<file path="config.mk">
export PLATFORM = asap7
export DESIGN_NAME = reset_sequencer
export DESIGN_NICKNAME = d
export VERILOG_FILES = /design/src/rtl/reset_sequencer.sv
export SDC_FILE = /design/constraint.sdc
export NUM_CORES = 1
export LEC_CHECK = 0
export ABC_AREA = 1
export BUFFER_PORTS_ARGS = -buffer_cell BUFx2_ASAP7_75t_R
export CAP_MARGIN = 20
export CORE_ASPECT_RATIO = 1.1
export CORE_MARGIN = 1
export CORE_UTILIZATION = 50
export CORNER = WC
export CTS_BUF_LIST = BUFx4_ASAP7_75t_R BUFx8_ASAP7_75t_R BUFx16f_ASAP7_75t_R
export DETAILED_ROUTE_END_ITERATION = 16
export PLACE_DENSITY = 0.7
export RECOVER_POWER = 50
export SYNTH_ARGS = -nofsm -noshare
export SYNTH_HDL_FRONTEND = slang
export SYNTH_SLANG_ARGS = --single-unit
</file>
<file path="constraint.sdc">
# times in ps, capacitances in fF
create_clock -name clk -period 480 [get_ports clk]
set_input_delay 48 -clock clk [delete_from_list [all_inputs] [get_ports clk]]
set_output_delay 48 -clock clk [all_outputs]
set_load 10 [all_outputs]
</file>
<file path="src/rtl/reset_sequencer.sv">
// reset_sequencer
//
// Purpose:
//   Staged reset generator. It holds every downstream reset domain in reset
//   until the PLL is locked and no reset request (debounced push button or
//   soft_reset) is active, then releases the domains one at a time, in order
//   0..CHANNELS-1, with STAGE_CYCLES clocks between releases. Losing lock
//   re-asserts all resets and the release sequence restarts after relock.
//   Falling edges of the synchronised lock signal are counted (saturating).
//
// Ports:
//   clk              in   system clock
//   reset            in   asynchronous active-high block reset
//   pll_locked       in   PLL lock indication, asynchronous to clk
//   button_n         in   push button, active-low, asynchronous
//   soft_reset       in   synchronous single-cycle reset request
//   rst_out          out  per-domain active-high resets (registered)
//   all_ready        out  high only while in RUN (registered)
//   state            out  HOLD=0, WAIT_LOCK=1, RELEASE=2, RUN=3
//   lock_loss_count  out  saturating count of synced lock falling edges

module reset_sequencer #(
    parameter int CHANNELS      = 4,
    parameter int SYNC_STAGES   = 2,
    parameter int DEBOUNCE_BITS = 16,
    parameter int STAGE_CYCLES  = 16,
    parameter int LOSS_WIDTH    = 8
) (
    input  logic                  clk,
    input  logic                  reset,
    input  logic                  pll_locked,
    input  logic                  button_n,
    input  logic                  soft_reset,
    output logic [CHANNELS-1:0]   rst_out,
    output logic                  all_ready,
    output logic [1:0]            state,
    output logic [LOSS_WIDTH-1:0] lock_loss_count
);

    localparam logic [1:0] ST_HOLD      = 2'd0;
    localparam logic [1:0] ST_WAIT_LOCK = 2'd1;
    localparam logic [1:0] ST_RELEASE   = 2'd2;
    localparam logic [1:0] ST_RUN       = 2'd3;

    localparam int CH_W = (CHANNELS > 1) ? $clog2(CHANNELS) : 1;
    localparam int ST_W = (STAGE_CYCLES > 1) ? $clog2(STAGE_CYCLES) : 1;

    localparam logic [CH_W-1:0] CH_LAST    = CH_W'(CHANNELS - 1);
    localparam logic [ST_W-1:0] STAGE_LAST = ST_W'(STAGE_CYCLES - 1);

    // Synchronizers: lock resets to "not locked", button to "released".
    logic [SYNC_STAGES-1:0]   r_lock_sync;
    logic [SYNC_STAGES-1:0]   r_btn_sync;
    logic                     w_locked_s;
    logic                     w_button_s;

    logic                     r_locked_d;
    logic                     w_lock_fall;

    logic [DEBOUNCE_BITS-1:0] r_db_cnt;
    logic                     r_pressed;

    logic [1:0]               r_state;
    logic [1:0]               w_state_next;
    logic [CHANNELS-1:0]      r_rst_out;
    logic [CHANNELS-1:0]      w_rst_next;
    logic [ST_W-1:0]          r_stage_cnt;
    logic [ST_W-1:0]          w_stage_next;
    logic [CH_W-1:0]          r_ch_idx;
    logic [CH_W-1:0]          w_ch_next;
    logic                     r_all_ready;
    logic [LOSS_WIDTH-1:0]    r_loss_cnt;

    assign w_locked_s  = r_lock_sync[SYNC_STAGES-1];
    assign w_button_s  = r_btn_sync[SYNC_STAGES-1];
    assign w_lock_fall = r_locked_d & ~w_locked_s;

    always_ff @(posedge clk or posedge reset) begin
        if (reset) begin
            r_lock_sync <= '0;
            r_btn_sync  <= '1;
            r_locked_d  <= 1'b0;
        end else begin
            r_lock_sync <= {r_lock_sync[SYNC_STAGES-2:0], pll_locked};
            r_btn_sync  <= {r_btn_sync[SYNC_STAGES-2:0], button_n};
            r_locked_d  <= w_locked_s;
        end
    end

    // Debouncer: the counter saturates at all ones; the low sample that
    // finds it saturated is the 2^DEBOUNCE_BITS-th consecutive one.
    always_ff @(posedge clk or posedge reset) begin
        if (reset) begin
            r_db_cnt  <= '0;
            r_pressed <= 1'b0;
        end else if (w_button_s) begin
            r_db_cnt  <= '0;
            r_pressed <= 1'b0;
        end else if (&r_db_cnt) begin
            r_pressed <= 1'b1;
        end else begin
            r_db_cnt  <= r_db_cnt + DEBOUNCE_BITS'(1);
        end
    end

    // Sequencer next-state logic. Reset requests override everything else.
    // Lock loss is tested on the level of locked_s: RELEASE/RUN are only
    // entered with locked_s high, so a low level there is always a fresh
    // falling edge, and no channel can be released while unlocked.
    always_comb begin
        w_state_next = r_state;
        w_rst_next   = r_rst_out;
        w_stage_next = r_stage_cnt;
        w_ch_next    = r_ch_idx;
        if (r_pressed || soft_reset) begin
            w_state_next = ST_HOLD;
            w_rst_next   = '1;
        end else begin
            case (r_state)
                ST_HOLD: begin
                    w_state_next = ST_WAIT_LOCK;
                    w_rst_next   = '1;
                end
                ST_WAIT_LOCK: begin
                    w_rst_next = '1;
                    if (w_locked_s) begin
                        w_state_next = ST_RELEASE;
                        w_stage_next = '0;
                        w_ch_next    = '0;
                    end
                end
                ST_RELEASE: begin
                    if (!w_locked_s) begin
                        w_state_next = ST_WAIT_LOCK;
                        w_rst_next   = '1;
                    end else if (r_stage_cnt == STAGE_LAST) begin
                        w_stage_next         = '0;
                        w_rst_next[r_ch_idx] = 1'b0;
                        if (r_ch_idx == CH_LAST) begin
                            w_state_next = ST_RUN;
                        end else begin
                            w_ch_next = r_ch_idx + CH_W'(1);
                        end
                    end else begin
                        w_stage_next = r_stage_cnt + ST_W'(1);
                    end
                end
                ST_RUN: begin
                    if (!w_locked_s) begin
                        w_state_next = ST_WAIT_LOCK;
                        w_rst_next   = '1;
                    end else begin
                        w_rst_next = '0;
                    end
                end
                default: begin
                    w_state_next = ST_HOLD;
                    w_rst_next   = '1;
                end
            endcase
        end
    end

    always_ff @(posedge clk or posedge reset) begin
        if (reset) begin
            r_state     <= ST_HOLD;
            r_rst_out   <= '1;
            r_stage_cnt <= '0;
            r_ch_idx    <= '0;
            r_all_ready <= 1'b0;
        end else begin
            r_state     <= w_state_next;
            r_rst_out   <= w_rst_next;
            r_stage_cnt <= w_stage_next;
            r_ch_idx    <= w_ch_next;
            // Decoded from the next state so all_ready lines up with state.
            r_all_ready <= (w_state_next == ST_RUN);
        end
    end

    // Lock-loss counter counts every synced falling edge, whatever the state
    // and even when a reset request is being honoured on the same edge.
    always_ff @(posedge clk or posedge reset) begin
        if (reset) begin
            r_loss_cnt <= '0;
        end else if (w_lock_fall && !(&r_loss_cnt)) begin
            r_loss_cnt <= r_loss_cnt + LOSS_WIDTH'(1);
        end
    end

    assign rst_out         = r_rst_out;
    assign all_ready       = r_all_ready;
    assign state           = r_state;
    assign lock_loss_count = r_loss_cnt;

endmodule

</file>
* Word-level counts from Yosys, hierarchy flattened
Cells that the tools add are included.
** Word-level totals
- Flip-flop bits (word level) :: 43
- Bits in latches :: 0
- RAM bits :: 0
- Bits in read-only memories :: 0
- Output and inout bits :: 15
- Word-level logic and storage cells :: 73
- Memories kept :: 0
** Cells by class
- Add/subtract/negate cells :: 4
- $mul :: 0
- Div/mod/pow operators :: 0
- $lt $le $gt $ge :: 2
- Equality and inequality tests :: 12
- Shift operators :: 0
- Multiplexer cells :: 27
- Bitwise gates (word level) :: 5
- Reduce and logical (&&, ||, !) cells :: 12
** Operator list (number)
- 2-to-1 mux 16 bit :: 2
- 2-to-1 mux 4 bit :: 7
- 2-to-1 mux 2 bit :: 10
- adder 16 x 1 -> 16 bit (second input constant) :: 1
- AND reduction 16 bit :: 1
- case mux 4 bit (3 select lines) :: 1
- != test 2 bit (second input constant) :: 5
- adder 8 x 1 -> 8 bit (second input constant) :: 1
- == test 2 bit (second input constant) :: 4
- case mux 2 bit (4 select lines) :: 1
- case mux 4 bit (2 select lines) :: 1
- AND reduction 8 bit :: 1
- AND reduction 6 bit :: 1
- adder 4 x 1 -> 4 bit (second input constant) :: 1
- bitwise AND 4 bit :: 1
- == test 4 bit (second input constant) :: 1
- != test 4 bit (second input constant) :: 1
- inverter 4 bit :: 1
- case mux 2 bit (2 select lines) :: 1
- AND reduction 4 bit :: 1
- nonzero test 2 bit :: 2
- less-than comparator 2 x 3 -> 1 bit (second input constant) :: 1
- 2-to-1 mux 1 bit :: 3
- adder 2 x 1 -> 2 bit (second input constant) :: 1
- other kinds (10) :: 12

* Depth between registers and ports, before layout
Gate-level depths: netlist of run 1.
- Depth in word-level cells :: 10
- Mapped depth :: 9
- Gate-level depth less buffers :: 9

* Least setup slack after synthesis of run 1
OpenSTA, ideal clock, no wires.
- Kind :: reg-to-reg
- Start :: register r_state[0], in the netlist state[0]
- End :: register r_state[0], in the netlist state[0]
- Data arrival time :: 390.6 ps
- Slack :: 52.4 ps
- Stages on the path, launching flop included :: 10
- Buffers on the path :: 0
- Period minus slack after synthesis :: 427.6 ps
- Path through :: DFFASRHQNx1 INVx2 NOR2x1 INVx1 AO21x1 INVx1 AO21x1 INVx1 NAND2x1 AOI21x1
** Between the ends
- Word-level cells in the longest chain between the ends :: 5
** Ends and longest elaborated chain
- start: declaration :: RTL line 63 : logic [1:0] r_state;
- start signal: assignment :: RTL line 172 : r_state <= w_state_next;
- 2-to-1 mux 2 bit :: RTL line 139 : if (r_ch_idx == CH_LAST) begin
- 2-to-1 mux 2 bit :: RTL line 136 : end else if (r_stage_cnt == STAGE_LAST) begin
- 2-to-1 mux 2 bit :: RTL line 133 : if (!w_locked_s) begin
- case mux 2 bit (4 select lines) * :: RTL line 119 : case (r_state)
- 2-to-1 mux 2 bit * :: RTL line 115 : if (r_pressed || soft_reset) begin
- net w_state_next[0] :: RTL line 64 : logic [1:0] w_state_next;
The timed path passes the listed nets; every way through them passes the cells marked *.
A chain may end at the register's enable or synchronous reset.

* Worst setup path in the final report of run 1
- Start :: register r_db_cnt[0]
- End :: register r_db_cnt[10]
** Between the ends
- Word-level cells in the longest chain between the ends :: 3
** Ends and longest elaborated chain
- start: declaration :: RTL line 60 : logic [DEBOUNCE_BITS-1:0] r_db_cnt;
- start signal: assignment :: RTL line 102 : r_db_cnt <= r_db_cnt + DEBOUNCE_BITS'(1);
- adder 16 x 1 -> 16 bit :: RTL line 102
- 2-to-1 mux 16 bit :: RTL line 99 : end else if (&r_db_cnt) begin
- 2-to-1 mux 16 bit :: RTL line 96 : end else if (w_button_s) begin
Several ways; a longest one is shown, not always the timed one. The select of a mux whose other input is x is not followed.

==> results of run 1 <==
worst max path at each step:
| stage | start | end | slack (ps) |
|---|---|---|---|
| after CTS | r_db_cnt[0]$_DFFE_PP0P_ | r_db_cnt[10]$_DFFE_PP0P_ | 60 |
| after detailed placement | r_db_cnt[0]$_DFFE_PP0P_ | r_db_cnt[10]$_DFFE_PP0P_ | 61 |
| after global routing | r_db_cnt[0]$_DFFE_PP0P_ | r_db_cnt[10]$_DFFE_PP0P_ | 38 |
| after floorplan | state[0]$_DFF_PP0_ | state[0]$_DFF_PP0_ | 52 |
| final | r_db_cnt[0]$_DFFE_PP0P_ | r_db_cnt[10]$_DFFE_PP0P_ | 62 |
| after global placement | r_db_cnt[0]$_DFFE_PP0P_ | r_db_cnt[10]$_DFFE_PP0P_ | 68 |
registers in the layout (all words and copies together), names as in the netlist:
register,flops
all_ready,1
lock_loss_count,8
r_btn_sync,2
r_ch_idx,2
r_db_cnt,16
r_lock_sync,2
r_locked_d,1
r_pressed,1
r_stage_cnt,4
rst_out,4
state,2
worst min-delay path, cell delays in order:
cell and delay [ps]:
BUFx2 19, INVx1 9, NAND2x1 21, AOI21x1 16
kinds of logic after synthesis:
kind of cell / share of synthesized area (%)
flops: 48.15
other cells: 0.1292
buf+inv: 6.158
simple gates: 21.58
xor+xnor: 8.527
compound gates: 15.46
placed cells by master, fill, tap and decap left out:
cell type     n
DFFASRHQNx1  43
TIEHIx1      43
INVx1        36
NAND2x1      24
BUFx2        24
AOI21x1      16
NOR2x1       14
AO21x1       14
XOR2x2       13
OAI21x1      11
OA21x2        7
OR3x1         7
AND2x2        6
BUFx4         6
XNOR2x2       5
NAND3x1       5
INVx2         3
AND3x1        3
NOR2x2        3
NAND2x2       3
NOR3x1        3
AND4x1        1
OR2x4         1
AND3x4        1
OAI22x1       1
BUFx3         1
power breakdown:
part | internal (mW) | total [mW] | switching [mW]
Combinational | 0.0241 | 0.0673 | 0.0429
Sequential | 0.0673 | 0.0767 | 0.00931
Clock | 0.0177 | 0.0417 | 0.0241
per-stage QoR:
stage | hold WS (ps) | instances | total power, mW
after floorplan | 29.14 | 265 | 0.1359
after global placement | 54.92 | 346 | 0.1449
after detailed placement | 54.99 | 346 | 0.1454
after CTS | 6.471 | 356 | 0.1872
after global routing | 7.512 | 356 | 0.1923
final | 7.215 | 356 | 0.1857
routing by layer:
metal / vias up / global-route usage, % / wire length, µm
M1: 796 / - / -
M2: 1097 / 13.34 / 196
M3: 51 / 12.02 / 228
M4: 11 / 2.200 / 30
M5: 0 / 1.840 / 13
M6: 0 / 0 / 0
M7: - / 0 / 0
area by class of cell:
type                    instances  share of cell area [%]
inverters                      39                   4.417
multi-input cells             138                   38.94
clock buffers                   6                   1.546
repair buffers                 25                   4.637
tie cells                      43                   4.748
flip-flops and latches         43                   41.15
well taps                      62                   4.564
synth_stat cells, types with 5 or more instances:
master,count,area share [%]
DFFASRHQNx1,43,48
AOI21x1,16,5.5
OR3x1,7,1.8
NOR2x1,14,3.6
NAND2x1,24,6.2
AO21x1,14,3.6
XOR2x2,13,6.2
OAI21x1,11,3.8
INVx1,36,4.7
XNOR2x2,5,2.4
AND2x2,6,1.6
OA21x2,7,2.1
NAND3x1,5,2.4
timing repair:
item	4_1_cts	5_1_grt
setup buffers	0	0
hold buffers	4	0
endpoints found under the setup margin	0	0
endpoints found under the hold margin	2	0
==> flow_summary.ini, run 1 <==
[floorplan]
die_h_um = 10.63
dieArea_um2 = 104.7
die_x_um = 9.845
start_util_pct = 52.02
ios = 20
placementRows = 31
fp.coreArea_um2 = 65.09

[worst_hold_path]
hold_path_end = state[0]$_DFF_PP0_
hold_start = soft_reset
hold_depth = 4
min_path_type = in -> reg

[critical_path]
critPathRequiredTime_ps = 551
critPathBufInv = 0
arrival_ps = 489
reg2reg_slack_ps = 62
critical_path_class = reg -> reg
rr_endpoint = r_db_cnt[10]$_DFFE_PP0P_
path_max_fanout = 15
endpoint_kind = flip-flop
start_kind = flip-flop
path_cells = NOR2x2 -> NAND2x2 -> NOR2x2 -> NAND2x2 -> NOR2x2 -> NAND2x2 -> OAI22x1
cp_slowest_stage_delay_ps = 119
cp_slowest_cell = DFFASRHQNx1
cp_num_cells = 7
reg2reg_depth = 7
r2r_start = r_db_cnt[0]$_DFFE_PP0P_
crit_family = simple AND/OR/NAND/NOR gates

[synthesis]
syn_avg_cell_area_um2 = 0.1518
yosysWarningCount = 1
synth_ff_type = DFFASRHQNx1
synth_seq_area_share_pct = 48.15
ys_types = 25
netlist_instances = 223
syn_area_um2 = 33.86
async_flop_share_pct = 100.0
ys_seq_elements = 43

[sta]
final.setup.worst_slack_ps = 62.12
slew_violations = 35
fin_crit_sh_pct = 87.06
final_hold_viol_count = 0
fin_skew_ps = 5.482
setup_tns_ps = 0
rsz0062_at_grt = no
worst_pin_slew_ps = 467.4
setup_viol = 0
fin_crit_ps = 417.9
max_freq_mhz = 2393
relSlewSlack_pct = -46.06

[flow_run]
maxCapViolations = 0

[finish]
n_antenna_cell = 0
fillers = 370
regArea_um2 = 16.30
final_nets = 300
final_area_um2 = 39.61
drive_above_1_share_pct = 24.83
fin_util_pct = 60.86
multiInputGateArea_um2 = 15.43
synthToLayoutAreaGrowth_pct = 17.01

[cts]
cts_sinks = 43
clockRootBuffer = BUFx4
clkTransAtPathRegs_ps = 36
cts_buffers = 5
tritoncts = done
insertion_delay_ps = 81
htree_levels = 2
clock_path_buffers = 2
cts.repair.resized = 0

[detailed_routing]
drt-pass1-iter-count = 4
drcViolationCount = 0
avgViaCountPerCell = 5.492
via_count = 1955
wl_per_cell_um = 1.315
drt_iter0_markers = 35
routed_wl_um = 468
ant_nets = 0

[power]
ir_worst_vdd_uv = 1215
leakagePower_nw = 366.7
power_density_nw_per_um2 = 4688

[placement]
place_area_um2 = 38.72
numPortBuffers = 19
gp_congestion = 0.5335
dp.final_hpwl_um = 345.9
pre_cts_ws_ps = 61.43

[global_route]
grt_pass1_wl_um = 821
grt_pass1_vias = 1894
groute.usage.overall_pct = 6.010
grt-ovfl-total = 0
grt_max_degree = 35

[outcome]
status = finished with violations
violations = slew limit
(Power assumes the default switching activity.)
==> inputs of run 2 (changes only) <==
Settings changed: ABC_AREA 1 to not set, CORE_UTILIZATION 50 to 29, PLACE_DENSITY 0.7 to not set.
==> flow_summary.ini, run 2 <==
[detailed_routing]
routed_wl_um = 543
drt-pass1-iter-count = 4
avgViaCountPerCell = 5.901
drcViolationCount = 0
ant_nets = 0
drt_iter0_markers = 47
wl_per_cell_um = 1.452
via_count = 2207

[global_route]
grt_util_m4_pct = 1.046
grt_pass1_wl_um = 929
grt_max_degree = 33
grt_util_m2_pct = 10.56
grt_pass1_vias = 2011
use_m3_pct = 7.881
grt-ovfl-total = 0
busiest_layer = M2
groute.usage.overall_pct = 4.285

[finish]
top_register = r_db_cnt
stdcell_count = 374
layout_common_cells = DFFASRHQNx1, TIEHIx1, INVx1
final_area_um2 = 39.23
synthToLayoutAreaGrowth_pct = 19.65
drive_above_1_share_pct = 26.37
final_nets = 296
fin_util_pct = 35.10
largest_reg_flops = 16
n_antenna_cell = 0

[floorplan]
placementRows = 41
start_util_pct = 29.33
die_x_um = 12.14
die_h_um = 13.15
fp.coreArea_um2 = 111.8
dieArea_um2 = 159.6
ios = 20

[placement]
place_area_um2 = 38.01
dp.cells = 362
numPortBuffers = 19
gp_congestion = 0.5141
dp.final_hpwl_um = 397.9

[synthesis]
syn_avg_cell_area_um2 = 0.1470
ys_types = 39
synth_seq_area_share_pct = 49.71
async_flop_share_pct = 100.0
synth.most_common_cell = DFFASRHQNx1
synth_common_cells = DFFASRHQNx1, INVx1, OR3x1
yosys.area.top_type = DFFASRHQNx1
syn_area_um2 = 32.79
netlist_instances = 223
synth_area_leaders = DFFASRHQNx1, INVx1, OR3x1
yosysWarningCount = 1
ys_seq_elements = 43
synth_top_area_share_pct = 49.71
synth_ff_type = DFFASRHQNx1

[sta]
setup_tns_ps = 0
rsz0062_at_grt = no
final_hold_viol_count = 0
max_freq_mhz = 2337
slew_violations = 33
worst_pin_slew_ps = 455.6
setup_viol = 0
fin_crit_ps = 427.8
fin_crit_sh_pct = 89.13
relSlewSlack_pct = -42.37
fin_skew_ps = 5.011

[worst_hold_path]
min_path_type = in -> reg

[critical_path]
path_max_fanout = 10
critPathBufInv = 3
arrival_ps = 380
path_cells = INVx1 -> BUFx2 -> BUFx2
crit_family = buffers and inverters
crit_top_cell = BUFx2
critPathRequiredTime_ps = 432
start_kind = flip-flop
critical_path_class = reg -> out
cp_slowest_cell = DFFASRHQNx1
endpoint_kind = output port
cp_slowest_stage_delay_ps = 148

[cts]
insertion_delay_ps = 81
clockRootBuffer = BUFx4
hold_buffers = 4
tritoncts = done
clkTransAtPathRegs_ps = 35
clock_path_buffers = 2
htree_levels = 2
cts_setup_buffers = 0
cts.repair.resized = 0
cts_sinks = 43
cts_buffers = 5

[power]
ir_worst_vdd_uv = 2532
power_density_nw_per_um2 = 5186
power_uw = 203.5
leakagePower_nw = 346.8

[outcome]
violations = slew limit
status = finished with violations

[flow_run]
maxCapViolations = 0
run 2: cell types whose count changed in the layout (fill, tap and decap cells not counted), sizes merged, moves of 10 or more:
| cell | before | now |
|---|---|---|
| NAND2 | 27 | 9 |
| OR3 | 7 | 18 |
| AOI21 | 16 | 5 |
| NOR2 | 17 | 7 |
| XOR2 | 13 | 0 |
| OR4 | 0 | 12 |
run 2: logic make-up after synthesis:
group           after synthesis  share of synthesized area (%)
simple gates                 73                          21.52
compound gates               54                          19.30
buf+inv                      49                          7.870
flops                        43                          49.71
xor+xnor                      3                          1.467
other cells                   1                         0.1334
run 2: final timing paths:
kind | startpoint | endpoint | slack, ps | cells past startpoint
max | state[0]$_DFF_PP0_ | state[0] | 52 | 3
min | button_n | r_btn_sync[0]$_DFF_PP1_ | 15 | 3
max reg2reg | r_db_cnt[0]$_DFFE_PP0P_ | r_db_cnt[9]$_DFFE_PP0P_ | 67 | 5
min reg2reg | r_lock_sync[0]$_DFF_PP0_ | r_lock_sync[1]$_DFF_PP0_ | 67 | 1
max in group asynchronous | reset | r_stage_cnt[3]$_DFFE_PP0P_ | 187 | 3
min in group asynchronous | reset | lock_loss_count[3]$_DFFE_PP0P_ | 86 | 2
run 2: area by class of cell:
cell class	count	area, µm²
Sequential cell	43	16.30
Tap cell	82	2.391
Fill cell	556	72.55
Timing Repair Buffer	29	2.114
Inverter	39	1.720
Tie cell	43	1.881
Clock buffer	8	0.9623
Multi-Input combinational cell	130	13.87
run 2: worst register-to-register path: cells and delay by family (launching register included):
family	cells	stage delay [ps]
buffers and inverters	1	54
flip-flops	1	119
AND/OR/NAND/NOR	4	214
run 2: metrics by stage:
stage	hold WS [ps]	setup WS, ps
final	15.15	52.17
after global routing	9.904	33.72
after CTS	12.89	50.53
after detailed placement	54.92	69.07
after global placement	55.00	72.23
after floorplan	29.14	82.25
run 2: where the power goes:
part / leakage (nW) / internal, mW / switching, mW / total (mW)
combinational: 237 / 0.0222 / 0.0445 / 0.0670
sequential: 93.5 / 0.0713 / 0.0112 / 0.0825
clock: 16.5 / 0.0285 / 0.0254 / 0.0540
run 2: routing by layer:
| metal | part of all wire, % | routed length, µm | up-vias |
|---|---|---|---|
| M7 | 0 | 0 | - |
| M6 | 0 | 0 | 0 |
| M5 | 2.6 | 14 | 0 |
| M4 | 5.2 | 28 | 14 |
| M3 | 48 | 262 | 92 |
| M2 | 44 | 237 | 1235 |
| M1 | - | - | 866 |
